$ cat src/rtl/rst_seq_if.sv
// Status/control bundle for the reset release sequencer.
// The slave side is the sequencer; the master side drives lock and soft requests.
interface rst_seq_if #(
  parameter int NUM_STAGES = 4
);
  logic                  lock;
  logic                  soft_rst_req;
  logic [NUM_STAGES-1:0] stage_rst;
  logic                  seq_done;
  logic [1:0]            seq_state;

  modport master (
    output lock,
    output soft_rst_req,
    input  stage_rst,
    input  seq_done,
    input  seq_state
  );

  modport slave (
    input  lock,
    input  soft_rst_req,
    output stage_rst,
    output seq_done,
    output seq_state
  );
endinterface

$ cat src/rtl/rst_seq.sv
// Reset release sequencer: staged per-domain reset release after lock.
// Optional lock debounce in WAIT_LOCK via RST_SEQ_LOCK_DEBOUNCE_EN.
module rst_seq #(
  parameter int NUM_STAGES = 4,
  parameter int STAGE_DLY  = 16,
  parameter int SOFT_HOLD  = 8,
  parameter int LOCK_DEB   = 32
) (
  input  logic      clk,
  input  logic      rst,
  rst_seq_if.slave  sif
);

  localparam int M1 = (STAGE_DLY > SOFT_HOLD) ? STAGE_DLY : SOFT_HOLD;
  localparam int M2 = (M1 > LOCK_DEB) ? M1 : LOCK_DEB;
  localparam int CW = $clog2(M2) + 1;
  localparam int IW = (NUM_STAGES > 1) ? $clog2(NUM_STAGES) : 1;

  localparam logic [CW-1:0] CNT_MAX  = '1;
  localparam logic [CW-1:0] STG_END  = CW'(STAGE_DLY - 1);
  localparam logic [CW-1:0] SOFT_END = CW'(SOFT_HOLD - 1);
  localparam logic [IW-1:0] IDX_LAST = IW'(NUM_STAGES - 1);
`ifdef RST_SEQ_LOCK_DEBOUNCE_EN
  localparam logic [CW-1:0] DEB_END  = CW'(LOCK_DEB - 1);
`endif

  typedef enum logic [1:0] {
    WAIT_LOCK = 2'd0,
    RELEASE   = 2'd1,
    RUN       = 2'd2,
    SOFT      = 2'd3
  } state_e;

  state_e                state_q;
  logic [CW-1:0]         cnt_q;
  logic [CW-1:0]         cnt_d;
  logic [IW-1:0]         idx_q;
  logic [NUM_STAGES-1:0] stage_rst_q;
  logic                  seq_done_q;
  logic [1:0]            lsync_q;
  logic                  lock_s;

  always_ff @(posedge clk or posedge rst) begin
    if (rst) begin
      lsync_q <= 2'b00;
    end else begin
      lsync_q <= {lsync_q[0], sif.lock};
    end
  end

  assign lock_s = lsync_q[1];

  // Saturating increment; the counter never wraps inside a state.
  assign cnt_d = (cnt_q == CNT_MAX) ? cnt_q : cnt_q + 1'b1;

  always_ff @(posedge clk or posedge rst) begin
    if (rst) begin
      state_q     <= WAIT_LOCK;
      cnt_q       <= '0;
      idx_q       <= '0;
      stage_rst_q <= '1;
      seq_done_q  <= 1'b0;
    end else begin
      unique case (state_q)
        WAIT_LOCK: begin
          stage_rst_q <= '1;
          seq_done_q  <= 1'b0;
`ifdef RST_SEQ_LOCK_DEBOUNCE_EN
          if (!lock_s) begin
            cnt_q <= '0;
          end else if (cnt_q == DEB_END) begin
            state_q <= RELEASE;
            cnt_q   <= '0;
            idx_q   <= '0;
          end else begin
            cnt_q <= cnt_d;
          end
`else
          if (lock_s) begin
            state_q <= RELEASE;
            cnt_q   <= '0;
            idx_q   <= '0;
          end
`endif
        end
        RELEASE, RUN: begin
          // Lock loss takes priority over a coincident soft request.
          if (!lock_s) begin
            state_q     <= WAIT_LOCK;
            stage_rst_q <= '1;
            seq_done_q  <= 1'b0;
            cnt_q       <= '0;
            idx_q       <= '0;
          end else if (sif.soft_rst_req) begin
            state_q     <= SOFT;
            stage_rst_q <= '1;
            seq_done_q  <= 1'b0;
            cnt_q       <= '0;
            idx_q       <= '0;
          end else if (state_q == RELEASE) begin
            if (cnt_q == STG_END) begin
              // Stages release in index order, so a left shift clears bit idx.
              stage_rst_q <= stage_rst_q << 1;
              cnt_q       <= '0;
              if (idx_q == IDX_LAST) begin
                state_q    <= RUN;
                seq_done_q <= 1'b1;
              end else begin
                idx_q <= idx_q + 1'b1;
              end
            end else begin
              cnt_q <= cnt_d;
            end
          end
        end
        SOFT: begin
          stage_rst_q <= '1;
          seq_done_q  <= 1'b0;
          if (cnt_q == SOFT_END) begin
            state_q <= WAIT_LOCK;
            cnt_q   <= '0;
          end else begin
            cnt_q <= cnt_d;
          end
        end
        default: begin
          state_q     <= WAIT_LOCK;
          stage_rst_q <= '1;
          seq_done_q  <= 1'b0;
          cnt_q       <= '0;
          idx_q       <= '0;
        end
      endcase
    end
  end

  assign sif.stage_rst = stage_rst_q;
  assign sif.seq_done  = seq_done_q;
  assign sif.seq_state = state_q;

endmodule

$ cat src/flat_wrapper.sv
// flat-port wrapper written by rule: the top's interface ports become plain ports
module rst_seq_flat 
#(
  parameter int NUM_STAGES = 4,
  parameter int STAGE_DLY  = 16,
  parameter int SOFT_HOLD  = 8,
  parameter int LOCK_DEB   = 32
)
  (clk, rst, sif_lock, sif_soft_rst_req, sif_stage_rst, sif_seq_done, sif_seq_state);
  rst_seq_if #(.NUM_STAGES(NUM_STAGES)) sif_i ();
  input  logic clk;
  input  logic rst;
  input wire logic [$bits(sif_i.lock)-1:0] sif_lock;
  input wire logic [$bits(sif_i.soft_rst_req)-1:0] sif_soft_rst_req;
  output wire logic [$bits(sif_i.stage_rst)-1:0] sif_stage_rst;
  output wire logic [$bits(sif_i.seq_done)-1:0] sif_seq_done;
  output wire logic [$bits(sif_i.seq_state)-1:0] sif_seq_state;
  assign sif_i.lock = sif_lock;
  assign sif_i.soft_rst_req = sif_soft_rst_req;
  assign sif_stage_rst = sif_i.stage_rst;
  assign sif_seq_done = sif_i.seq_done;
  assign sif_seq_state = sif_i.seq_state;
  rst_seq #(.NUM_STAGES(NUM_STAGES), .STAGE_DLY(STAGE_DLY), .SOFT_HOLD(SOFT_HOLD), .LOCK_DEB(LOCK_DEB)) u_core (.clk(clk), .rst(rst), .sif(sif_i));
endmodule
$ cat config.mk
export PLATFORM = ihp-sg13g2
export DESIGN_NAME = rst_seq_flat
export DESIGN_NICKNAME = d
export VERILOG_FILES = /design/src/rtl/rst_seq_if.sv /design/src/rtl/rst_seq.sv /design/src/flat_wrapper.sv
export SDC_FILE = /design/constraint.sdc
export NUM_CORES = 1
export LEC_CHECK = 0
export BUFFER_PORTS_ARGS = -buffer_cell sg13g2_buf_2
export CORE_AREA = 18 18 81 84
export DETAILED_ROUTE_END_ITERATION = 10
export DIE_AREA = 0 0 99 102
export GPL_ROUTABILITY_DRIVEN = 0
export PLACE_DENSITY = 0.71
export SLEW_MARGIN = 20
export SYNTH_ARGS = -nofsm -noshare
export SYNTH_HDL_FRONTEND = slang
export SYNTH_SLANG_ARGS = --single-unit
$ cat constraint.sdc
create_clock -name clk -period 2.9 [get_ports clk]
set_input_delay 0.58 -clock clk [delete_from_list [all_inputs] [get_ports clk]]
set_output_delay 0.58 -clock clk [all_outputs]
set_load 0.05 [all_outputs]
==> results of run 1 <==
==> logic make-up (layout without fill, tap and decap cells) <==
family                 count (synthesis)  after routing  share of synthesized area, %
AO/OA/AOI/OAI                         29             29                          15.9
AND/OR/NAND/NOR                       49             49                          25.1
buffers and inverters                 22             40                          11.8
multiplexers                           2              2                          1.97
flip-flops                            17             17                          45.2
==> worst max-delay path: cells and delay by family <==
kind	cells	cell delay (ps)
buf+inv	1	80
simple gates	2	290
compound gates	2	410
==> cell usage after synthesis, types with 3 or more instances <==
cell type	number
dfrbpq_1	17
inv_1	17
nand2_1	11
o21ai_1	11
a21oi_1	10
nand3_1	10
nand2b_1	4
nand4_1	4
nor2_1	4
a221oi_1	3
a22oi_1	3
and4_1	3
buf_8	3
nor2b_2	3
==> path summary, 6_finish.rpt <==
| kind | slack (ps) | depth (start not counted) | to | start |
|---|---|---|---|---|
| worst min-delay path | 200 | 0 | u_core.lsync_q[1]$_DFF_PP0_ | u_core.lsync_q[0]$_DFF_PP0_ |
| min in group asynchronous | 630 | 2 | u_core.lsync_q[0]$_DFF_PP0_ | rst |
| worst max-delay path | 1590 | 5 | u_core.cnt_q[2]$_DFFE_PP0P_ | sif_soft_rst_req |
| worst max register to register | 1720 | 5 | u_core.cnt_q[2]$_DFFE_PP0P_ | u_core.sif.seq_state[1]$_DFFE_PP0P_ |
| worst min register to register | 200 | 0 | u_core.lsync_q[1]$_DFF_PP0_ | u_core.lsync_q[0]$_DFF_PP0_ |
| max in group asynchronous | 1960 | 3 | u_core.cnt_q[3]$_DFFE_PP0P_ | rst |
==> where the power goes <==
group | internal, mW | switching [mW]
Combinational | 0.00316 | 0.00607
Sequential | 0.295 | 0.00102
Clock | 0.0374 | 0.0560
==> layout make-up <==
| class | count | share of cell area, % |
|---|---|---|
| Timing Repair Buffer | 15 | 6.67 |
| Inverter | 17 | 4.86 |
| Multi-Input combinational cell | 80 | 41.5 |
| Sequential cell | 17 | 43.7 |
| Clock inverter | 3 | 0.857 |
| Clock buffer | 5 | 2.38 |
==> flip-flops by register name, summed over array words and instances, names as in the netlist <==
signal / cells
u_core.cnt_q: 6
u_core.sif.stage_rst: 4
u_core.idx_q: 2
u_core.sif.seq_done: 1
u_core.sif.seq_state: 2
u_core.lsync_q: 2
==> layout by cell type, fill, tap and decap left out, drive strengths merged, types with 5 or more instances in the layout <==
cell    instances
nor2b           5
inv            20
dfrbpq         17
nand2b          5
o21ai          11
nand3          10
nor2            5
a21oi          10
nand2          11
buf            20
==> layer usage <==
layer   wire (um)  vias up  global-route usage, %
Metal5          0        -                      0
Metal4         60        0                  0.141
Metal3       1240       21                   6.58
Metal2       1810      390                   13.2
Metal1          -      455                      -
==> stage by stage <==
step / worst slack (ps) / power, mW / std cells / hold WS, ps / util, %
after floorplan: 1640 / 0.307 / 119 / 184 / -
after global placement: 1460 / 0.310 / 129 / 185 / 46.0
after detailed placement: 1390 / 0.310 / 129 / 188 / 46.0
after CTS: 1590 / 0.401 / 137 / 204 / 47.5
after global routing: 1520 / 0.412 / 137 / 210 / 47.5
final: 1590 / 0.399 / 137 / 203 / 47.5
==> impl_metrics.env, run 1 <==
export IMPL_outcome="finished, final reports clean"
export IMPL_cts_resized=0
export IMPL_grt_overflow=0
export IMPL_io_pins=11
export IMPL_n_tap_cell=0
export IMPL_clockBufferDepth=2
export IMPL_powerDensity_mw_per_mm2=210
export IMPL_grt_pass1_wl_mm=5.21
export IMPL_setup_tns_ps=0
export IMPL_die_h_um=102
export IMPL_antenna_found_initial=0
export IMPL_track_usage_pct=4.81
export IMPL_syn_nets=123
export IMPL_io_buffers=10
export IMPL_viasPerCell=6.32
export IMPL_n_antenna_cell=0
export IMPL_peakVddDrop_v=0.00211
export IMPL_ys_flop_type="dfrbpq_1"
export IMPL_final_cell_area_sq_mm=0.00191
export IMPL_fin_crit_sh_pct=45.3
export IMPL_slew_limit_headroom_pct=88.5
export IMPL_drt_iter0_drc=58
export IMPL_rows=17
export IMPL_final_layout_size_suffix_gt1_share_pct=14.6
export IMPL_wl_per_cell_um=22.7
export IMPL_synth_cell_types=25
export IMPL_synthesis_area_sq_mm=0.00184
export IMPL_multi_input_comb_area_sq_um=791
export IMPL_place_area_sq_mm=0.00184
export IMPL_p_leak_nw=139
export IMPL_dp_hpwl_mm=2.35
export IMPL_seqCellArea_sq_um=833
export IMPL_cpMostUsedCell="a221oi_1"
export IMPL_clkTransAtPathRegs_ps=60
export IMPL_syn_inst=119
export IMPL_max_freq_ghz=0.761
export IMPL_yosys_area_top_type_share_pct=45.2
export IMPL_required_ps=2950
export IMPL_synth_area_top_cells="dfrbpq_1, o21ai_1, inv_1"
export IMPL_synth_seq_cells=17
export IMPL_hold_viol=0
export IMPL_cts_tree="built"
export IMPL_drv_fanout=0
export IMPL_critical_path_startpoint_type="primary input"
export IMPL_slew_violations=0
export IMPL_die_area_sq_mm=0.0101
export IMPL_maxCapViolations=0
export IMPL_synth_area_leader_cell="dfrbpq_1"
export IMPL_numClockSinks=17
export IMPL_yosysWarningCount=1
export IMPL_detail_route_antenna_nets=0
export IMPL_rsz0062_at_grt="false"
export IMPL_cts_setup_buffers=0
export IMPL_grt_pass1_vias=866
export IMPL_critPathMaxStageDelay_ps=290
export IMPL_synth_seq_area_share_pct=45.2
export IMPL_syn_to_final_growth_pct=3.45
export IMPL_hold_buffers=0
export IMPL_drc=0
export IMPL_grt_max_degree=9
export IMPL_crit_path_top_delay_cell="a221oi_1"
export IMPL_root_buffer="buf_2"
export IMPL_cp_max_fo=7
export IMPL_numCtsBuffers=5
export IMPL_num_vias=866
export IMPL_fin_nets=140
export IMPL_wl_mm=3.10
export IMPL_floorplan_initialDensity_pct=45.9
export IMPL_worstSetupEndpointType="flop"
export IMPL_design_core_area_sq_mm=0.00401
export IMPL_drt_pass1_iter_count=4
export IMPL_worst_setup_path_type="primary input to flop"
export IMPL_hold_path_class="flop to flop"
export IMPL_htreeDepth=2
export IMPL_syn_area_per_cell_sq_um=15.5
export IMPL_fillerInstances=246
export IMPL_setup_viol=0
export IMPL_fin_worst_skew_ps=11.7
export IMPL_worstPathCellList="buf_2 -> nand2b_2 -> a221oi_1 -> nor2_2 -> a221oi_1"
export IMPL_period_needed_ps=1310
export IMPL_clock_latency_ps=200
export IMPL_fp_dieW_um=99
export IMPL_worstPathArrival_ps=1360
export IMPL_worst_pin_slew_ps=289
Note: power is estimated with default switching activity, not from simulation.
==> run 2, diff against run 1 <==
ABC_AREA = 1   (was not set)
PLACE_DENSITY = 0.67   (was 0.71)
clock period = 1.2 ns   (was 2.9 ns; I/O delays follow)
==> impl_metrics.env, run 2 <==
export IMPL_outcome="finished, final reports clean"
export IMPL_worstPathArrival_ps=1180
export IMPL_synth_cell_types=17
export IMPL_synth_area_leader_cell="dfrbpq_1"
export IMPL_fin_nets=139
export IMPL_powerDensity_mw_per_mm2=943
export IMPL_synth_common_cells="nand2_1, inv_1, dfrbpq_1"
export IMPL_numClockSinks=17
export IMPL_worst_pin_slew_ps=242
export IMPL_clkTransAtPathRegs_ps=70
export IMPL_drt_pass1_iter_count=4
export IMPL_clockBufferDepth=2
export IMPL_maxCapViolations=0
export IMPL_syn_to_final_growth_pct=13.4
export IMPL_synth_seq_cells=17
export IMPL_drc=0
export IMPL_grt_overflow=0
export IMPL_final_cell_mix="inv_1, nand2_1, dfrbpq_1"
export IMPL_n_antenna_cell=0
export IMPL_dp_hpwl_mm=1.93
export IMPL_fp_dieW_um=99
export IMPL_wl_per_cell_um=19.4
export IMPL_n_tap_cell=0
export IMPL_synth_seq_area_share_pct=51.8
export IMPL_p_total_mw=1.72
export IMPL_syn_nets=114
export IMPL_synthesis_area_sq_mm=0.00161
export IMPL_drv_fanout=0
export IMPL_largest_reg_flops=6
export IMPL_die_area_sq_mm=0.0101
export IMPL_drt_iter0_drc=44
export IMPL_period_needed_ps=1120
export IMPL_numCtsBuffers=5
export IMPL_wl_mm=2.64
export IMPL_grt_pass1_wl_mm=4.41
export IMPL_whs_path_depth=1
export IMPL_cp_max_fo=6
export IMPL_detail_route_antenna_nets=0
export IMPL_reg2regPathDepth=7
export IMPL_peakVddDrop_v=0.00982
export IMPL_hold_path_class="primary input to flop"
export IMPL_regMostFlops="u_core.cnt_q"
export IMPL_worstSetupEndpointType="flop"
export IMPL_grt_pass1_vias=769
export IMPL_clock_latency_ps=190
export IMPL_slew_limit_headroom_pct=90.3
export IMPL_worst_setup_path_type="flop to flop"
export IMPL_cts_tree="built"
export IMPL_io_buffers=10
export IMPL_grt_max_degree=9
export IMPL_design_core_area_sq_mm=0.00401
export IMPL_synth_most_common_cell="nand2_1"
export IMPL_syn_area_per_cell_sq_um=14.6
export IMPL_viasPerCell=5.68
export IMPL_track_usage_pct=3.96
export IMPL_fin_worst_skew_ps=15.1
export IMPL_htreeDepth=2
export IMPL_root_buffer="buf_2"
export IMPL_rows=17
export IMPL_antenna_found_initial=0
export IMPL_yosysWarningCount=1
export IMPL_fin_crit_sh_pct=93.1
export IMPL_max_freq_ghz=0.896
export IMPL_hold_buffers=0
export IMPL_setup_tns_ps=0
export IMPL_slew_violations=0
export IMPL_io_pins=11
export IMPL_ys_flop_type="dfrbpq_1"
export IMPL_critical_path_startpoint_type="flop"
export IMPL_setup_viol=0
export IMPL_required_ps=1260
export IMPL_final_layout_size_suffix_gt1_share_pct=24.3
export IMPL_yosys_area_top_type_share_pct=51.8
export IMPL_num_vias=772
export IMPL_synth_area_top_cells="dfrbpq_1, nand2_1, o21ai_1"
export IMPL_p_leak_nw=143
export IMPL_syn_inst=110
export IMPL_layout_cells_most_common="inv_1"
export IMPL_die_h_um=102
export IMPL_floorplan_initialDensity_pct=40.1
export IMPL_hold_viol=0
==> run 2: cell count changes after synthesis, moves of 3 or more <==
cell,before,now
a21oi_1,10,6
a221oi_1,3,0
a22oi_1,3,0
and4_1,3,0
buf_8,3,0
nand2_1,11,20
nand2_2,0,5
nand2b_1,4,1
nand3_1,10,5
nor2_1,4,9
nor2_2,1,5
==> run 2: final cells by class <==
class | instances | area (sq um)
clock buffers | 5 | 45.4
clock inverters | 3 | 16.3
fillers | 249 | 2190
inverters | 20 | 114
multi-input cells | 73 | 664
flip-flops and latches | 17 | 835
repair buffers | 18 | 149
==> run 2: worst max-delay path, cell delays in order (launching register included) <==
cell and delay, ps:
dfrbpq_1 230, nand2_2 100, nand3_1 100, nor2_2 160, inv_1 140, a21oi_2 100, nand2_1 80, o21ai_1 60
==> run 2: final timing paths <==
kind,slack [ps],startpoint,endpoint
worst max register to register,80,u_core.sif.seq_state[1]$_DFFE_PP0P_,u_core.cnt_q[2]$_DFFE_PP0P_
worst min-delay path,140,sif_lock,u_core.lsync_q[0]$_DFF_PP0_
min in group asynchronous,280,rst,u_core.lsync_q[0]$_DFF_PP0_
worst max-delay path,80,u_core.sif.seq_state[1]$_DFFE_PP0P_,u_core.cnt_q[2]$_DFFE_PP0P_
max in group asynchronous,620,rst,u_core.sif.stage_rst[1]$_DFFE_PP1P_
worst min register to register,190,u_core.lsync_q[0]$_DFF_PP0_,u_core.lsync_q[1]$_DFF_PP0_
==> run 2: logic make-up (layout without fill, tap and decap cells) <==
logic type | after synthesis | in the layout | synth area share (%)
flops | 17 | 17 | 51.8
buf+inv | 20 | 46 | 7.11
simple gates | 53 | 53 | 29.1
compound gates | 20 | 20 | 12.0
==> run 2: layer usage <==
metal / track usage, % / wire [um]
Metal2: 9.64 / 1400
Metal3: 6.50 / 1190
Metal4: 0 / 43
Metal5: 0 / 0
==> run 2: what timing repair did <==
| item | 4_1_cts | 5_1_grt |
|---|---|---|
| setup buffers | 0 | 6 |
| setup endpoints to repair | 0 | 10 |
| gates resized for setup | 0 | 2 |
==> run 2: power breakdown <==
group	internal, mW	switching, mW
clock network	0.0904	0.136
logic	0.165	0.356
registers	0.914	0.0568
==> run 2: metrics by stage <==
stage          area, sq um  setup slack, ps  cells  hold slack (ps)  utilization (%)
6_report              1820             83.4    136              142             45.5
5_1_grt               1820            -1.66    136              108             45.5
4_1_cts               1770             85.0    130              131             44.3
3_5_place_dp          1710             90.5    122              189             42.7
3_3_place_gp          1710             72.3    122              187             42.7
2_1_floorplan         1610              100    110              184                -
==> run 3, diff against run 2 <==
ABC_AREA = 0   (was 1)
PLACE_DENSITY = 0.74   (was 0.67)
==> impl_metrics.env, run 3 (synthesis results as in run 1) <==
export IMPL_reg2reg_from="u_core.cnt_q[1]$_DFFE_PP0P_"
export IMPL_fp_dieW_um=99
export IMPL_n_tap_cell=0
export IMPL_largest_reg_flops=6
export IMPL_clkTransAtPathRegs_ps=50
export IMPL_final_util_pct=47.9
export IMPL_fin_crit_sh_pct=88.3
export IMPL_track_usage_pct=4.54
export IMPL_maxCapViolations=0
export IMPL_cts_resized=0
export IMPL_clock_latency_ps=190
export IMPL_viasPerCell=6.38
export IMPL_wl_per_cell_um=20.8
export IMPL_worstPathArrival_ps=1130
export IMPL_drc=0
export IMPL_regMostFlops="u_core.cnt_q"
export IMPL_final_cell_mix="inv_1, dfrbpq_1, buf_2"
export IMPL_critical_path_startpoint_type="flop"
export IMPL_hold_viol=0
export IMPL_rows=17
export IMPL_die_area_sq_mm=0.0101
export IMPL_powerDensity_mw_per_mm2=499
export IMPL_htreeDepth=2
export IMPL_dp_hpwl_mm=2.21
export IMPL_p_leak_nw=138
export IMPL_hold_start="sif_lock"
export IMPL_required_ps=1270
export IMPL_grt_max_degree=9
export IMPL_fillerInstances=246
export IMPL_n_antenna_cell=0
export IMPL_wl_mm=2.90
export IMPL_fin_worst_skew_ps=2.43
export IMPL_drv_fanout=0
export IMPL_io_pins=11
export IMPL_io_buffers=10
export IMPL_reg2regPathDepth=4
export IMPL_worst_pin_slew_ps=307
export IMPL_detail_route_antenna_nets=0
export IMPL_num_vias=887
export IMPL_antenna_found_initial=0
export IMPL_peakVddDrop_v=0.00360
export IMPL_period_needed_ps=1060
export IMPL_cts_tree="built"
export IMPL_die_h_um=102
export IMPL_rsz0062_at_grt="false"
export IMPL_outcome="finished, final reports clean"
export IMPL_hold_path_class="primary input to flop"
export IMPL_clockBufferDepth=2
export IMPL_grt_overflow=0
export IMPL_r2r_end="u_core.sif.stage_rst[3]$_DFFE_PP1P_"
export IMPL_final_layout_size_suffix_gt1_share_pct=15.1
export IMPL_fin_nets=142
export IMPL_design_core_area_sq_mm=0.00401
export IMPL_worstSetupEndpointType="flop"
export IMPL_grt_pass1_vias=912
export IMPL_root_buffer="buf_2"
export IMPL_slew_limit_headroom_pct=87.8
export IMPL_syn_to_final_growth_pct=4.33
export IMPL_numClockSinks=17
export IMPL_setup_tns_ps=0
export IMPL_max_freq_ghz=0.944
export IMPL_cp_max_fo=8
export IMPL_cts_setup_buffers=0
export IMPL_hold_buffers=0
export IMPL_setup_viol=0
export IMPL_drt_iter0_drc=35
export IMPL_layout_cells_most_common="inv_1"
export IMPL_slew_violations=0
export IMPL_floorplan_initialDensity_pct=45.9
export IMPL_whs_path_depth=1
export IMPL_drt_pass1_iter_count=4
export IMPL_worstHoldEndpoint="u_core.lsync_q[0]$_DFF_PP0_"
export IMPL_numCtsBuffers=5
export IMPL_worst_setup_path_type="flop to flop"
export IMPL_ff2ff_setup_slack_ps=140
export IMPL_grt_pass1_wl_mm=5.05
[run 3: changes by cell type in the layout (fill, tap and decap cells not counted), moves of 4 or more]
| cell | previous run | this run |
|---|---|---|
| nand2_1 | 19 | 11 |
| nand2_2 | 6 | 0 |
| nand3_1 | 5 | 10 |
| nor2_1 | 9 | 4 |
| a21oi_1 | 6 | 10 |
| nor2_2 | 5 | 1 |
[run 3: cell type report]
class | instances | area (sq um) | area share, %
flip-flops and latches | 17 | 833 | 43.3
multi-input cells | 80 | 791 | 41.2
repair buffers | 17 | 143 | 7.46
inverters | 17 | 92.5 | 4.82
clock buffers | 5 | 45.4 | 2.36
clock inverters | 3 | 16.3 | 0.850
[run 3: worst max path at each step]
stage	startpoint	end	slack, ps	cells after the start
3_3_place_gp	sif_soft_rst_req	u_core.cnt_q[2]$_DFFE_PP0P_	180	5
2_1_floorplan	u_core.sif.seq_state[0]$_DFFE_PP0P_	u_core.cnt_q[2]$_DFFE_PP0P_	100	5
5_1_grt	u_core.sif.seq_state[1]$_DFFE_PP0P_	u_core.idx_q[1]$_DFFE_PP0P_	30	4
3_5_place_dp	sif_soft_rst_req	u_core.cnt_q[2]$_DFFE_PP0P_	140	5
6_report	u_core.cnt_q[1]$_DFFE_PP0P_	u_core.sif.stage_rst[3]$_DFFE_PP1P_	140	4
4_1_cts	u_core.sif.seq_state[1]$_DFFE_PP0P_	u_core.idx_q[1]$_DFFE_PP0P_	140	4
[run 3: critical path, cell delays in order, from the launching register on]
cell and delay [ps]:
dfrbpq_1 240, and4_1 270, and2_1 170, mux2_1 180
a21oi_1 70
[run 3: report_power, final]
group	total, mW	switching [mW]	internal (mW)
clock	0.219	0.129	0.0901
combinational	0.0223	0.0141	0.00811
sequential	0.717	0.00251	0.714
total	0.958	0.145	0.813
[run 3: metal layers]
| layer | vias to the layer above | wire length, um | track usage (%) |
|---|---|---|---|
| Metal2 | 408 | 1510 | 11.6 |
| Metal3 | 21 | 1260 | 6.99 |
| Metal5 | - | 0 | 0 |
| Metal1 | 458 | - | - |
| Metal4 | 0 | 125 | 0.0470 |
[run 3: metrics by stage]
step	setup WS (ps)	instances	area [sq um]	hold WS (ps)	power, mW
after floorplan	95.1	119	1840	184	0.743
after global placement	177	131	1860	186	0.749
after detailed placement	135	131	1860	184	0.750
after CTS	136	139	1920	125	0.968
after global routing	30.1	139	1920	98.7	0.999
final	141	139	1920	134	0.958
